--- src/rtl/lane_pkg.sv ---
// Shared lane geometry and types for the 2-bit lane packer and the lane-select mux.
// Both sides import this package so that lane k always sits at [k*LANE_W +: LANE_W].
package lane_pkg;

    localparam int LANE_W = 2;
    localparam int LANES  = 4;
    localparam int WORD_W = LANES * LANE_W;
    localparam int IDX_W  = $clog2(LANES);

    typedef logic [LANE_W-1:0] lane_t;
    typedef logic [WORD_W-1:0] word_t;
    typedef logic [IDX_W-1:0]  lane_idx_t;
    typedef logic [LANES-1:0]  lane_mask_t;

endpackage

--- src/rtl/lane_packer_2to8_if.sv ---
// Symbol sink and packed-word source of lane_packer_2to8, bundled with master/slave modports.
// out_par exists only when LANE_PACKER_PARITY_EN is defined.
interface lane_packer_2to8_if
    import lane_pkg::*;
();

    logic      in_valid;
    logic      in_ready;
    lane_t     in_data;
    logic      in_last;
    logic      out_valid;
    logic      out_ready;
    word_t     out_data;
    lane_idx_t out_lanes;
`ifdef LANE_PACKER_PARITY_EN
    logic      out_par;
`endif

    modport master (
        output in_valid, in_data, in_last, out_ready,
`ifdef LANE_PACKER_PARITY_EN
        input  out_par,
`endif
        input  in_ready, out_valid, out_data, out_lanes
    );

    modport slave (
        input  in_valid, in_data, in_last, out_ready,
`ifdef LANE_PACKER_PARITY_EN
        output out_par,
`endif
        output in_ready, out_valid, out_data, out_lanes
    );

endinterface

--- src/rtl/lane_wr_decoder.sv ---
// One-hot lane write enable from the lane index, gated by the accept strobe.
// Inverse of the lane-select mux: exactly one lane is written per accepted symbol.
module lane_wr_decoder
    import lane_pkg::*;
(
    input  logic       accept,
    input  lane_idx_t  idx,
    output lane_mask_t wr_en
);

    always_comb begin
        // NOTE: default every always_comb output first so no path can infer a latch.
        wr_en = '0;
        if (accept) begin
            wr_en[idx] = 1'b1;
        end
    end

endmodule

--- src/rtl/lane_packer_2to8.sv ---
// Packs 2-bit lane symbols into 8-bit words, lanes 0..3 in order, in_last closes a word early.
// Define LANE_PACKER_PARITY_EN to add a registered even-parity bit (out_par) on the output word.
module lane_packer_2to8
    import lane_pkg::*;
(
    input  logic               clk,
    input  logic               rst_n,
    lane_packer_2to8_if.slave  bus
);

    lane_idx_t  idx;
    word_t      asm_q;
    lane_mask_t wr_en;
    word_t      packed_word;
    logic       accept;
    logic       complete;
    logic       in_ready;
    logic       out_valid_q;
    word_t      out_data_q;
    lane_idx_t  out_lanes_q;

    // Ready only depends on the output slot, so a stalled word blocks every symbol.
    assign in_ready = !out_valid_q || bus.out_ready;
    assign accept   = bus.in_valid && in_ready;
    assign complete = accept && ((idx == lane_idx_t'(LANES - 1)) || bus.in_last);

    lane_wr_decoder u_wr_decoder (
        .accept (accept),
        .idx    (idx),
        .wr_en  (wr_en)
    );

    // Word as it would leave: assembly plus the incoming symbol, lanes above idx forced to 0.
    always_comb begin
        packed_word = '0;
        for (int k = 0; k < LANES; k++) begin
            if (lane_idx_t'(k) <= idx) begin
                packed_word[k*LANE_W +: LANE_W] = wr_en[k] ? bus.in_data
                                                           : asm_q[k*LANE_W +: LANE_W];
            end
        end
    end

    always_ff @(posedge clk or negedge rst_n) begin
        // NOTE: sequential state uses non-blocking assignments only, so every
        // register samples pre-edge values regardless of statement order.
        if (!rst_n) begin
            idx   <= '0;
            asm_q <= '0;
        end else if (complete) begin
            idx   <= '0;
            asm_q <= '0;
        end else if (accept) begin
            idx <= idx + 1'b1;
            for (int k = 0; k < LANES; k++) begin
                if (wr_en[k]) begin
                    asm_q[k*LANE_W +: LANE_W] <= bus.in_data;
                end
            end
        end
    end

    // Completion reloads the slot even while it drains, so back-to-back words have no bubble.
    always_ff @(posedge clk or negedge rst_n) begin
        if (!rst_n) begin
            out_valid_q <= 1'b0;
            out_data_q  <= '0;
            out_lanes_q <= '0;
        end else if (complete) begin
            out_valid_q <= 1'b1;
            out_data_q  <= packed_word;
            out_lanes_q <= idx;
        end else if (bus.out_ready) begin
            out_valid_q <= 1'b0;
        end
    end

`ifdef LANE_PACKER_PARITY_EN
    logic out_par_q;

    always_ff @(posedge clk or negedge rst_n) begin
        if (!rst_n) begin
            out_par_q <= 1'b0;
        end else if (complete) begin
            out_par_q <= ^packed_word;
        end
    end

    assign bus.out_par = out_par_q;
`endif

    assign bus.in_ready  = in_ready;
    assign bus.out_valid = out_valid_q;
    assign bus.out_data  = out_data_q;
    assign bus.out_lanes = out_lanes_q;

endmodule

--- src/flat_wrapper.sv ---
// flat-port wrapper written by rule: the top's interface ports become plain ports
module lane_packer_2to8_flat import lane_pkg::*;
  (clk, rst_n, bus_in_valid, bus_in_data, bus_in_last, bus_out_ready, bus_in_ready, bus_out_valid, bus_out_data, bus_out_lanes);
  lane_packer_2to8_if bus_i ();
  input  logic clk;
  input  logic rst_n;
  input wire logic [$bits(bus_i.in_valid)-1:0] bus_in_valid;
  input wire logic [$bits(bus_i.in_data)-1:0] bus_in_data;
  input wire logic [$bits(bus_i.in_last)-1:0] bus_in_last;
  input wire logic [$bits(bus_i.out_ready)-1:0] bus_out_ready;
  output wire logic [$bits(bus_i.in_ready)-1:0] bus_in_ready;
  output wire logic [$bits(bus_i.out_valid)-1:0] bus_out_valid;
  output wire logic [$bits(bus_i.out_data)-1:0] bus_out_data;
  output wire logic [$bits(bus_i.out_lanes)-1:0] bus_out_lanes;
  assign bus_i.in_valid = bus_in_valid;
  assign bus_i.in_data = bus_in_data;
  assign bus_i.in_last = bus_in_last;
  assign bus_i.out_ready = bus_out_ready;
  assign bus_in_ready = bus_i.in_ready;
  assign bus_out_valid = bus_i.out_valid;
  assign bus_out_data = bus_i.out_data;
  assign bus_out_lanes = bus_i.out_lanes;
  lane_packer_2to8 u_core (.clk(clk), .rst_n(rst_n), .bus(bus_i));
endmodule
--- config.mk ---
export PLATFORM = ihp-sg13g2
export DESIGN_NAME = lane_packer_2to8_flat
export DESIGN_NICKNAME = d
export VERILOG_FILES = /design/src/rtl/lane_pkg.sv /design/src/rtl/lane_packer_2to8_if.sv /design/src/rtl/lane_wr_decoder.sv /design/src/rtl/lane_packer_2to8.sv /design/src/flat_wrapper.sv
export SDC_FILE = /design/constraint.sdc
export NUM_CORES = 1
export LEC_CHECK = 0
export ABC_CLOCK_PERIOD_IN_PS = 2200
export BUFFER_PORTS_ARGS = -buffer_cell sg13g2_buf_2
export CAP_MARGIN = 10
export CORE_UTILIZATION = 40
export DETAILED_ROUTE_END_ITERATION = 12
export PLACE_DENSITY = 0.6
export SLEW_MARGIN = 20
export SYNTH_ARGS = -nofsm -noshare
export SYNTH_HDL_FRONTEND = slang
export SYNTH_SLANG_ARGS = --single-unit
--- constraint.sdc ---
create_clock -name clk -period 2.2 [get_ports clk]
set_clock_uncertainty 0.05 [all_clocks]
set_input_delay 0.11 -clock clk [delete_from_list [all_inputs] [get_ports clk]]
set_output_delay 0.11 -clock clk [all_outputs]
set_load 0.02 [all_outputs]
# ---- Word level (Yosys, flattened, before mapping)
# Index checks and enable logic that the tools add are counted.
dict set report op_classes {
  order_cmp 5
  eq_ne 1
  addsub 1
  muxes 16
  n_reduce_logical 8
}
# op n
set op_table {}
lappend op_table {{2-bit 2-to-1 mux} 9}
lappend op_table {{8-bit 2-to-1 mux} 2}
lappend op_table {{2-bit less-or-equal comparator (first input constant)} 2}
lappend op_table {{4-bit 2-to-1 mux} 1}
lappend op_table {{2-bit nonzero test} 2}
lappend op_table {{1-bit logical AND} 3}
lappend op_table {{2-bit by 3-bit less-than comparator with 1-bit output (second input constant)} 1}
lappend op_table {{1-bit 2-to-1 mux} 3}
lappend op_table {{2-bit by 1-bit adder with 2-bit output (second input constant)} 1}
lappend op_table {{1-bit demux with 2-bit select} 1}
lappend op_table {{2-bit == test (second input constant)} 1}
lappend op_table {{2-bit by 1-bit greater-or-equal comparator with 1-bit output (second input constant)} 1}
lappend op_table {{1-bit by 2-bit less-or-equal comparator with 1-bit output (first input constant)} 1}
lappend op_table {{1-bit logical OR} 2}
lappend op_table {{1-bit zero test} 1}
dict set report totals {
  elab_cells 36
  output_inout_bits 12
  in_bits 7
  regBits 21
}

# ---- Logic depth before layout (Yosys ltp)
# Gate-level depths: netlist of the first run.
dict set report logic_depth {
  ltp_word 8
  ltp_mapped 6
  mapped_depth_nobuf 4
}

# ---- Modules after synthesis
# Synthesis of the first run repeated with hierarchy kept, for this count alone.
dict set report hier_totals {
  hier_cells 114
  area_unflattened_um2 1877.9
}
# mod area_per_inst_um2 cells_each seq_area_each_um2 instances
set by_module_without_submodules {}
lappend by_module_without_submodules {lane_packer_2to8 1816.2 108 1028.8 1}
lappend by_module_without_submodules {lane_wr_decoder 61.7 6 0.0 1}

# ---- Least setup slack after synthesis of the first run
# Ideal clock, no wire load.
dict set report synth_timing {
  path_kind {register -> register}
  from {register u_core.out_valid_q, in the netlist u_core.bus.out_valid}
  to {register u_core.out_data_q[0], in the netlist u_core.bus.out_data[0]}
  path_slack_ps 1327
  required_ps 2028
  path_stages_with_launch 6
  arrival_time_ps 701
  setup_ps 122
  n_path_buf 2
  period_less_slack_ps 873
  cell_sequence {dfrbpq_1 -> nand2b_2 -> buf_8 -> nand3_1 -> buf_4 -> mux2_1}
}
dict set report synth_between {
  elab_chain_cells 5
  word_cells_on_any_way 6
  cone_classes {2 x mux; 4 x reduce/logical}
}
# item line_no
set synth_rtl {}
lappend synth_rtl {{start, declared} lane_packer_2to8.sv:18} ;# logic out_valid_q;
lappend synth_rtl {{start signal, assigned} lane_packer_2to8.sv:66} ;# out_valid_q <= 1'b0;
lappend synth_rtl {{start signal, assigned} lane_packer_2to8.sv:70} ;# out_valid_q <= 1'b1;
lappend synth_rtl {{start signal, assigned} lane_packer_2to8.sv:74} ;# out_valid_q <= 1'b0;
lappend synth_rtl {{1-bit zero test *} lane_packer_2to8.sv:23} ;# assign in_ready = !out_valid_q || bus.out_ready;
lappend synth_rtl {{1-bit logical OR *} lane_packer_2to8.sv:23}
lappend synth_rtl {{net bus_in_ready} flat_wrapper.sv:11} ;# output wire logic [$bits(bus_i.in_ready)-1:0] bus_in_ready;
lappend synth_rtl {{1-bit logical AND *} lane_packer_2to8.sv:24} ;# assign accept = bus.in_valid && in_ready;
lappend synth_rtl {{4-bit 2-to-1 mux} lane_wr_decoder.sv:14} ;# if (accept) begin
lappend synth_rtl {{2-bit 2-to-1 mux} --}
lappend synth_rtl {{end signal, assigned} lane_packer_2to8.sv:71} ;# out_data_q <= packed_word;
lappend synth_rtl {{end, declared} lane_packer_2to8.sv:19} ;# word_t out_data_q;
# The timed path passes the listed nets; every way through them passes the cells marked *.
# A chain may end at the register's enable or synchronous reset.

# ---- Worst setup path in the final report of the first run
dict set report layout_timing {
  from {register u_core.idx[0]}
  to {register u_core.out_data_q[0], in the netlist u_core.bus.out_data[0]}
}
dict set report layout_between {
  elab_chain_cells 6
  word_cells_on_any_way 10
  cone_classes {2 x order compare; 1 x eq/ne; 4 x mux; 3 x reduce/logical}
}
# item line_no
set layout_rtl {}
lappend layout_rtl {{start, declared} lane_packer_2to8.sv:11} ;# lane_idx_t idx;
lappend layout_rtl {{start signal, assigned} lane_packer_2to8.sv:54} ;# idx <= idx + 1'b1;
lappend layout_rtl {{2-bit by 3-bit less-than comparator with 1-bit output (not written as such) / 2-bit by 1-bit greater-or-equal comparator with 1-bit output (equally long branches)} lane_wr_decoder.sv:15} ;# wr_en[idx] = 1'b1;
lappend layout_rtl {{1-bit logical AND (not written as such)} lane_wr_decoder.sv:15}
lappend layout_rtl {{1-bit 2-to-1 mux (not written as such)} lane_wr_decoder.sv:15}
lappend layout_rtl {{1-bit demux with 2-bit select} lane_wr_decoder.sv:15}
lappend layout_rtl {{4-bit 2-to-1 mux} lane_wr_decoder.sv:14}
lappend layout_rtl {{2-bit 2-to-1 mux} --}
# Several ways; a longest one is shown, not always the timed one.

==> run summary, run 1 <==
Run status - completed
Total grt overflow - 0
Synth warnings - 1
Critical Path RT - 2220 ps
First-pass GRT wire length - 5112 um
Final hold slack - 71.98 ps
Clock slew seen by the registers of the worst setup and hold paths - 60 ps
Layout Area Growth over Synthesis - 8.749%
Nets - 135
Pre-Repair DR Iteration Count - 4
Share of the synthesized area in the top cell type - 0.5219
Fmax - 0.8390 GHz
Root buf cell - buf_2
Diode count - 0
Via/cell ratio - 6.126
Peak supply drop - 0.001993 V
Die height - 101.8 um
Setup tns final - 0 ps
Hold Path Class - primary input to async pin
Largest net degree at the start of global routing - 9
# setup viols final - 0
DRC marker count from the first detailed-route iteration - 60
Critical path class - flop to flop
Hold Fails Final Rpt - 0
CP startpoint kind - flop
I/O pin cnt - 19
Vias in the first global route - 814
Antenna Nets Post-Route - 0
Reg2reg setup slack - 1010 ps
CTS max path bufs - 2
GP Congestion - 0.4895
CP Data Arrival Time - 1210 ps
Worst Setup End Kind - flop
PortBufs - 18
CTS tree - built
Clock Latency Late Sink - 190 ps
Tap cells - 0
Die W - 101.8 um
FF+latch count, synth - 19
Top cells by area, synth - dfrbpq_1 (52%), o21ai_1 (9.2%), mux2_1 (6.1%)
Total Wirelength - 3072 um
Cell taking the most area after synthesis - dfrbpq_1
Period minus WS final - 1192 ps
DRC errors left - 0
Clock Sinks - 19
Mean Syn Cell Area - 17.66 um^2
Max-slew violations - 0
Syn Nets - 108
RSZ-0062 raised after global routing - no
Die area - 10,360 um^2
Final Instance Count excl. Fillers - 127
Vias post-DR - 778
Cts hold-fix bufs - 0
Fill cells - 282
Area of the mapped netlist - 1784 um^2
Sequential fraction of the synthesis area - 0.5219
Yosys cell types - 22
Maxcap violations - 0
Initial antenna violation count - 0
Starting Density - 0.4190
Post-DP HPWL - 2487 um
FP Rows - 17
WL/cell - 24.19 um
Cells after Synth - 101
Layout cell share with drive strength beyond 1 - 0.2047
Setup repair bufs after CTS - 0
Total Routing Usage GR - 0.04548
Static Leak - 0.1474 uW
Core area - 4257 um^2
Placed cell count - 121
Crit path max fanout - 8
PD cells - 458.4 nW/um^2
Clock buffer count from CTS - 5
Max-fanout violation count - 0
Final Cycle Share - 0.5418
CTS resizes - 0
H-tree depth - 2
Worst rel slew slack - 0.9149
Slew at the pin closest to its max-slew limit - 213.5 ps
==> cell families after synthesis <==
group | count (synthesis) | synth area share
AO/OA/AOI/OAI | 27 | 0.1475
AND/OR/NAND/NOR | 39 | 0.1923
flip-flops | 19 | 0.5219
multiplexers | 6 | 0.06104
buffers and inverters | 10 | 0.07732
==> cell usage after synthesis <==
cell / n
inv_1: 4
nand2_1: 11
buf_1: 1
buf_4: 1
nand4_1: 1
dfrbpq_1: 19
a21o_1: 1
nor3_1: 2
o21ai_1: 18
buf_8: 4
nor2_1: 5
or2_1: 2
nand2b_1: 8
nand3_1: 5
a22oi_1: 2
nand3b_1: 1
nand2_2: 1
a221oi_1: 2
nand2b_2: 2
nor2b_1: 1
mux2_1: 6
a21oi_1: 4
==> through the flow <==
step	util	power, uW	area (um^2)	setup slack [ps]
global route	0.4557	932.4	1940	908.9
finish	0.4557	889.1	1940	1008
CTS	0.4557	898.4	1940	1008
global placement	0.4437	777.8	1889	1082
floorplan	-	726.7	1784	1327
detailed placement	0.4437	782.1	1889	1028
==> worst max-delay path, stage by stage, from the launching register on <==
cell	delay, ps
dfrbpq_1	240
buf_1	170
a21o_1	140
nand3_1	160
buf_1	160
mux2_1	150
==> report_power, final <==
part / internal (uW) / total [uW] / switching, uW
registers: 558 / 586 / 28.0
logic: 80.2 / 185 / 105
clock network: 46.5 / 118 / 70.9
==> cell type report <==
type	instances	area [um^2]	area share
repair buffers	26	221.4	0.1141
clock buffers	5	45.36	0.02339
clock inverters	1	5.443	0.002806
flip-flops and latches	19	930.8	0.4799
inverters	4	21.77	0.01123
multi-input cells	72	714.9	0.3686
==> placed cells by master, fill, tap and decap left out, types with 4 or more instances in the layout <==
master    count
a21oi_1       4
buf_1         8
buf_2        23
dfrbpq_1     19
inv_1         5
mux2_1        6
nand2_1      11
nand2b_1      8
nand3_1       5
nor2_1        5
o21ai_1      18
==> state kept, by name (all words and copies together), names as in the netlist <==
register              cells
u_core.bus.out_valid      1
u_core.bus.out_data       8
u_core.idx                2
u_core.asm_q              6
u_core.bus.out_lanes      2
==> worst paths after layout <==
check                                       start                       to  cells past startpoint
max in group asynchronous                   rst_n          u_core.asm_q[3]                      2
max                                 u_core.idx[0]   u_core.bus.out_data[0]                      5
min in group clk                    bus_out_ready     u_core.bus.out_valid                      3
min                                         rst_n  u_core.bus.out_lanes[1]                      1
max reg2reg                         u_core.idx[0]   u_core.bus.out_data[0]                      5
min reg2reg                u_core.bus.out_data[6]   u_core.bus.out_data[6]                      2
==> layer usage <==
metal	up-vias	wire length [um]	track usage	part of all wire
Metal5	-	0	0	0
Metal4	0	95	0	0.031
Metal3	15	1371	0.07229	0.45
Metal2	349	1604	0.1155	0.52
Metal1	414	-	-	-
(Power assumes the default switching activity.)
==> run 2, diff against run 1 <==
- ABC_CLOCK_PERIOD_IN_PS: 2200 -> 1000
- PLACE_DENSITY: 0.6 -> 0.63
- clock period: 2.2 -> 1 ns (I/O delays scaled with it)
==> run 2 against run 1 <==
  * Clock-buffer cell count stayed put
  * Sequential share of layout area is 1.4 points lower
  * Die area stayed put
  * Maximum frequency is 30% higher
  * First-iteration DRC count is 13% higher
  * Wire length is 3.2% higher
  * Worst setup slack worse by 930 ps
  * Largest power group unchanged
  * Cell area is 3.4% higher
==> run summary, run 2 (synthesized netlist as in run 1, its figures left out) <==
Starting Density - 0.4190 (unchanged)
Worst Setup End Kind - flop
CP Data Arrival Time - 920 ps (-290 ps)
Max-slew violations - 0 (unchanged)
Final Power - 1973 uW (+120%)
Placed cell count - 129 (+6.6%)
Slew at the pin closest to its max-slew limit - 212.6 ps (-0.8948 ps)
Max-fanout violation count - 0 (unchanged)
Root buf cell - buf_2
Clock slew seen by the registers of the worst setup and hold paths - 60 ps (about the same)
Final Instance Count excl. Fillers - 135 (+6.3%)
Worst path cell trace - buf_2 -> nand2b_2 -> mux2_1 -> nor2_1 -> a221oi_1
Diode count - 0 (unchanged)
Antenna Nets Post-Route - 0 (unchanged)
RSZ-0062 raised after global routing - no
FP Rows - 17 (unchanged)
Core area - 4257 um^2 (unchanged)
Nets - 143 (+5.9%)
Total grt overflow - 0 (unchanged)
Hold Fails Final Rpt - 0 (unchanged)
Via/cell ratio - 5.756 (-6.0%)
Most common cell after layout, fill and taps aside - buf_2
PD cells - 984.0 nW/um^2 (+110%)
Setup tns final - 0 ps (unchanged)
Initial antenna violation count - 0 (unchanged)
Peak supply drop - 0.008144 V (+310%)
Worst setup margin - 79.75 ps (-928.4 ps)
Vias in the first global route - 823 (+1.1%)
Die area - 10,360 um^2 (unchanged)
Cts hold-fix bufs - 0 (unchanged)
Crit-path max cell delay - 230 ps (about the same)
# setup viols final - 0 (unchanged)
Crit path max fanout - 8 (unchanged)
Total Wirelength - 3171 um (+3.2%)
Die height - 101.8 um (unchanged)
Critical path class - flop to flop
Clock Sinks - 19 (unchanged)
Die W - 101.8 um (unchanged)
Largest net degree at the start of global routing - 9 (unchanged)
Final hold slack - 16.05 ps (-55.92 ps)
Setup repair bufs after CTS - 0 (unchanged)
Dpl ws - 55.52 ps (-973.0 ps)
WL/cell - 23.49 um (-2.9%)
Post-DP HPWL - 2530 um (+1.7%)
Total Routing Usage GR - 0.04737 (+0.001891)
Metal3 wire len - 1310 um (-4.4%)
DRC marker count from the first detailed-route iteration - 68 (+13%)
Tap cells - 0 (unchanged)
DRT Metal2 WL - 1815 um (+13%)
R2R cell count - 5 (unchanged)
CP startpoint kind - flop
CTS max path bufs - 2 (unchanged)
Metal4 WL - 45 um (-53%)
Layout Area Growth over Synthesis - 12.41%
Static Leak - 0.1454 uW (-1.4%)
CTS tree - built
Worst rel slew slack - 0.9152 (about the same)
Slowest CP cell - dfrbpq_2
Clock Latency Late Sink - 200 ps (about the same)
I/O pin cnt - 19 (unchanged)
GP Congestion - 0.4797 (-2.0%)
Max reg flops - 8 (unchanged)
Pre-Repair DR Iteration Count - 4 (unchanged)
PortBufs - 18 (unchanged)
First-pass GRT wire length - 5263 um (+3.0%)
Hold Path Class - primary input to async pin
Clock buffer count from CTS - 5 (unchanged)
CTS resizes - 0 (unchanged)
Final Cycle Share - 0.9203 (+0.3785)
Critical Path RT - 1000 ps (-1220 ps)
DRC errors left - 0 (unchanged)
H-tree depth - 2 (unchanged)
Period minus WS final - 920.3 ps (-271.6 ps)
Layout cell share with drive strength beyond 1 - 0.2222 (+0.01750)
Commonest non-fill, non-tap cells in the layout - buf_2 (25), o21ai_1 (18), dfrbpq_1 (17), buf_1 (14), nand2_1 (11)
Maxcap violations - 0 (unchanged)
Vias post-DR - 777 (-0.13%)
Fmax - 1.087 GHz (+30%)
Run status - completed
[run 2: cell types whose count changed in the layout (fill, tap and decap cells not counted), sizes merged]
| cell | before | now |
|---|---|---|
| buf | 31 | 39 |
[run 2: worst paths after layout]
| check | startpoint | to | slack, ps |
|---|---|---|---|
| max | u_core.idx[0] | u_core.bus.out_data[3] | 80 |
| min | rst_n | u_core.asm_q[3] | 20 |
| max reg2reg | u_core.idx[0] | u_core.bus.out_data[3] | 80 |
| min reg2reg | u_core.bus.out_data[4] | u_core.bus.out_data[4] | 240 |
| max in group asynchronous | rst_n | u_core.bus.out_data[1] | 600 |
| min in group clk | bus_in_data[1] | u_core.bus.out_data[7] | 60 |
[run 2: through the flow]
step                      cell area [um^2]  utilization
after floorplan                       1784            -
after global placement                1950       0.4582
after detailed placement              1950       0.4582
after CTS                             2001       0.4702
after global routing                  2005       0.4710
final                                 2005       0.4710
[run 2: routing by layer]
metal   part of all wire  track usage
Metal5                 0            0
Metal2              0.57       0.1296
Metal4             0.014            0
Metal3              0.41      0.06852
[run 2: critical path, delay by kind of cell (launching register included)]
kind            cells  cell delay, ps
buf+inv             1             110
flops               1             230
compound gates      1              80
simple gates        2             140
mux                 1             160
[run 2: power breakdown]
part | internal (uW) | total (uW) | switching, uW
sequential | 1230 | 1300 | 64.7
combinational | 188 | 416 | 228
clock | 102 | 260 | 158
[run 2: cell type report]
type                    instances  area, um^2
clock buffers                   5       45.36
clock inverters                 1       5.443
fillers                       281        2252
inverters                       4       21.77
multi-input cells              72       714.9
flip-flops and latches         19       934.4
repair buffers                 34       283.0
==> run 3, diff against run 2 <==
- ABC_AREA: default -> 1
- BUFFER_PORTS_ARGS: -buffer_cell sg13g2_buf_2 -> default
- DONT_BUFFER_PORTS: default -> 1
- MAX_ROUTING_LAYER: default -> Metal4
- PLACE_DENSITY: 0.63 -> 0.58
==> run 3 against run 2 <==
  * Die area decreased by 7.1%
  * Critical endpoint unchanged
  * Wire length decreased by 8.6%
  * Synthesized area decreased by 11%
  * Synthesized cell count decreased by 3.0%
==> run summary, run 3 <==
Run status - completed
Clock Sinks - 19 (unchanged)
H-tree depth - 2 (unchanged)
Core area - 3774 um^2 (-11%)
Worst Hold Depth - 4
Ys flop type - dfrbpq_1
Most common cell after layout, fill and taps aside - nand2_1
Pre-Repair DR Iteration Count - 4 (unchanged)
Die W - 98.07 um (-3.6%)
CTS tree - built
Critical path class - flop to flop
Tap cells - 0 (unchanged)
Layout Area Growth over Synthesis - 14.94%
R2R cell count - 7 (+2)
Final Cycle Share - 0.9278 (+0.007581)
PD cells - 991.0 nW/um^2 (+0.71%)
Combinational power share - 0.133 (-0.078)
Die area - 9618 um^2 (-7.1%)
Antenna Nets Post-Route - 0 (unchanged)
Clock slew seen by the registers of the worst setup and hold paths - 60 ps (about the same)
Fmax - 1.078 GHz (-0.82%)
Total Routing Usage GR - 0.06553 (+0.01815)
Slew at the pin closest to its max-slew limit - 235.4 ps (+22.89 ps)
Final instance area - 1829 um^2 (-8.8%)
Hold Path Class - primary input to flop
Syn Nets - 105 (-2.8%)
Starting Density - 0.4216 (+0.002624)
I/O pin cnt - 19 (unchanged)
Max-slew violations - 0 (unchanged)
Area after DPL - 1640 um^2 (-16%)
Part of the power in registers - 0.720 (+0.063)
Layout cell share with drive strength beyond 1 - 0.1382 (-0.08401)
FP Rows - 16 (-1)
Reg2reg setup slack - 70 ps (about the same)
Worst rel slew slack - 0.9061 (-0.009128)
Final hold slack - 31.87 ps (+15.82 ps)
Clk pwr share - 0.147 (+0.015)
Period minus WS final - 927.8 ps (+7.581 ps)
Dpl ws - -15.25 ps (-70.77 ps)
Switch Pwr - 394.1 uW (-13%)
Static Leak - 0.1296 uW (-11%)
HP Start - bus_in_valid
Post-DP HPWL - 2114 um (-16%)
Diode count - 0 (unchanged)
Cells after Synth - 98 (-3.0%)
Hold Fails Final Rpt - 0 (unchanged)
Mean Syn Cell Area - 16.24 um^2 (-8.1%)
Crit path max fanout - 4 (-4)
GP Congestion - 0.5509 (+15%)
Commonest non-fill, non-tap cells in the layout - nand2_1 (30), dfrbpq_1 (18), buf_1 (11), nand3_1 (10), buf_2 (8)
DRC errors left - 0 (unchanged)
Max-fanout violation count - 0 (unchanged)
Synth warnings - 1 (unchanged)
Die height - 98.07 um (-3.6%)
Post-synth top cells - nand2_1 (30), dfrbpq_1 (19), nand3_1 (10), nor2_1 (7), o21ai_1 (7)
R2R Path End - u_core.bus.out_data[3]
Int Power - 1418 uW (-6.8%)
Metal4 WL - 73 um (+62%)
Total grt overflow - 0 (unchanged)
FF+latch count, synth - 19 (unchanged)
Vias in the first global route - 747 (-9.2%)
PortBufs - 0 (-18)
Clock buffer count from CTS - 5 (unchanged)
Sw Ratio - 0.2175 (-0.01099)
# setup viols final - 0 (unchanged)
WL/cell - 23.55 um (+0.27%)
DRT Metal2 WL - 1518 um (-16%)
Worst setup margin - 72.17 ps (-7.581 ps)
Hold worst-path end - u_core.bus.out_data[7]
Initial antenna violation count - 0 (unchanged)
Area of the mapped netlist - 1591 um^2 (-11%)
CP Data Arrival Time - 950 ps (+30 ps)
Critical Path RT - 1020 ps (+20 ps)
CP startpoint kind - flop
Sequential fraction of the synthesis area - 0.5849 (+0.06305)
Worst Setup End Kind - flop
Largest net degree at the start of global routing - 20 (+11)
Final Core Density - 0.4846 (+0.01360)
Total Wirelength - 2897 um (-8.6%)
Count leader, synth - nand2_1
Root buf cell - buf_2
Via/cell ratio - 5.797 (+0.72%)
Placed cell count - 107 (-17%)
Clock Latency Late Sink - 190 ps (about the same)
Vias post-DR - 713 (-8.2%)
Maxcap violations - 0 (unchanged)
DRC marker count from the first detailed-route iteration - 56 (-18%)
RSZ-0062 raised after global routing - yes
Metal3 wire len - 1305 um (-0.38%)
Top cells by area, synth - dfrbpq_1 (58%), nand2_1 (14%), nand3_1 (5.7%)
Max reg flops - 8 (unchanged)
Yosys cell types - 14 (-36%)
Final Instance Count excl. Fillers - 123 (-8.9%)
CTS max path bufs - 2 (unchanged)
Cell taking the most area after synthesis - dfrbpq_1
RR Startpoint - u_core.idx[0]
First-pass GRT wire length - 4672 um (-11%)
Share of the synthesized area in the top cell type - 0.5849 (+0.06305)
Peak supply drop - 0.01306 V (+60%)
Nets - 131 (-8.4%)
## run 3: worst max path at each step
stage,from,endpoint,slack (ps),depth (start not counted)
detailed placement,u_core.idx[0],u_core.bus.out_lanes[1],-20,6
global route,u_core.idx[1],u_core.bus.out_data[4],-7,7
finish,u_core.idx[0],u_core.bus.out_data[3],70,7
CTS,u_core.idx[0],u_core.bus.out_lanes[1],10,6
floorplan,u_core.bus.out_valid,u_core.asm_q[0],40,4
global placement,u_core.idx[0],u_core.bus.out_data[2],60,6
## run 3: area by class of cell
cell class                      instances  area, um^2
Timing Repair Buffer                   20       205.0
Inverter                                9       54.43
Clock buffer                            5       45.36
Fill cell                             227        1945
Multi-Input combinational cell         69       586.1
Sequential cell                        19       932.6
Clock inverter                          1       5.443
## run 3: critical path, cell delays in order (launching register included)
cell and delay [ps]:
dfrbpq_1 220, nand2_2 60, inv_2 30, o21ai_1 160, buf_2 140, buf_1 80
nand2_1 50, nand2_1 40
## run 3: routing by layer
metal   GRT usage  share of wire
Metal5          -              0
Metal2     0.1208           0.52
Metal4          0          0.025
Metal3    0.07311           0.45
## run 3: kinds of logic after synthesis
kind of cell / synth area share
AOI/OAI and AO/OA: 0.08096
buffers and inverters: 0.04903
DFF: 0.5849
and+or+nand+nor: 0.2851
## run 3: what timing repair did
action	in CTS	in global routing
gates cloned	0	0
pin swaps	0	2
endpoints found under the setup margin	7	12
hold buffers	5	1
gates resized for setup	1	3
setup buffers	0	1
hold endpoints to repair	29	1
## run 3: metrics by stage
step	total power, uW	setup TNS, ps
2_1_floorplan	1464	0
3_3_place_gp	1528	0
3_5_place_dp	1530	-38.59
4_1_cts	1818	0
5_1_grt	1901	-14.60
6_report	1812	0
## run 3: power groups by stage
stage / combinational (uW) / clock (uW) / sequential, uW
floorplan: 157 / 0 / 1310
global placement: 204 / 0 / 1320
detailed placement: 204 / 0 / 1330
CTS: 232 / 278 / 1310
global route: 277 / 308 / 1320
finish: 240 / 267 / 1310
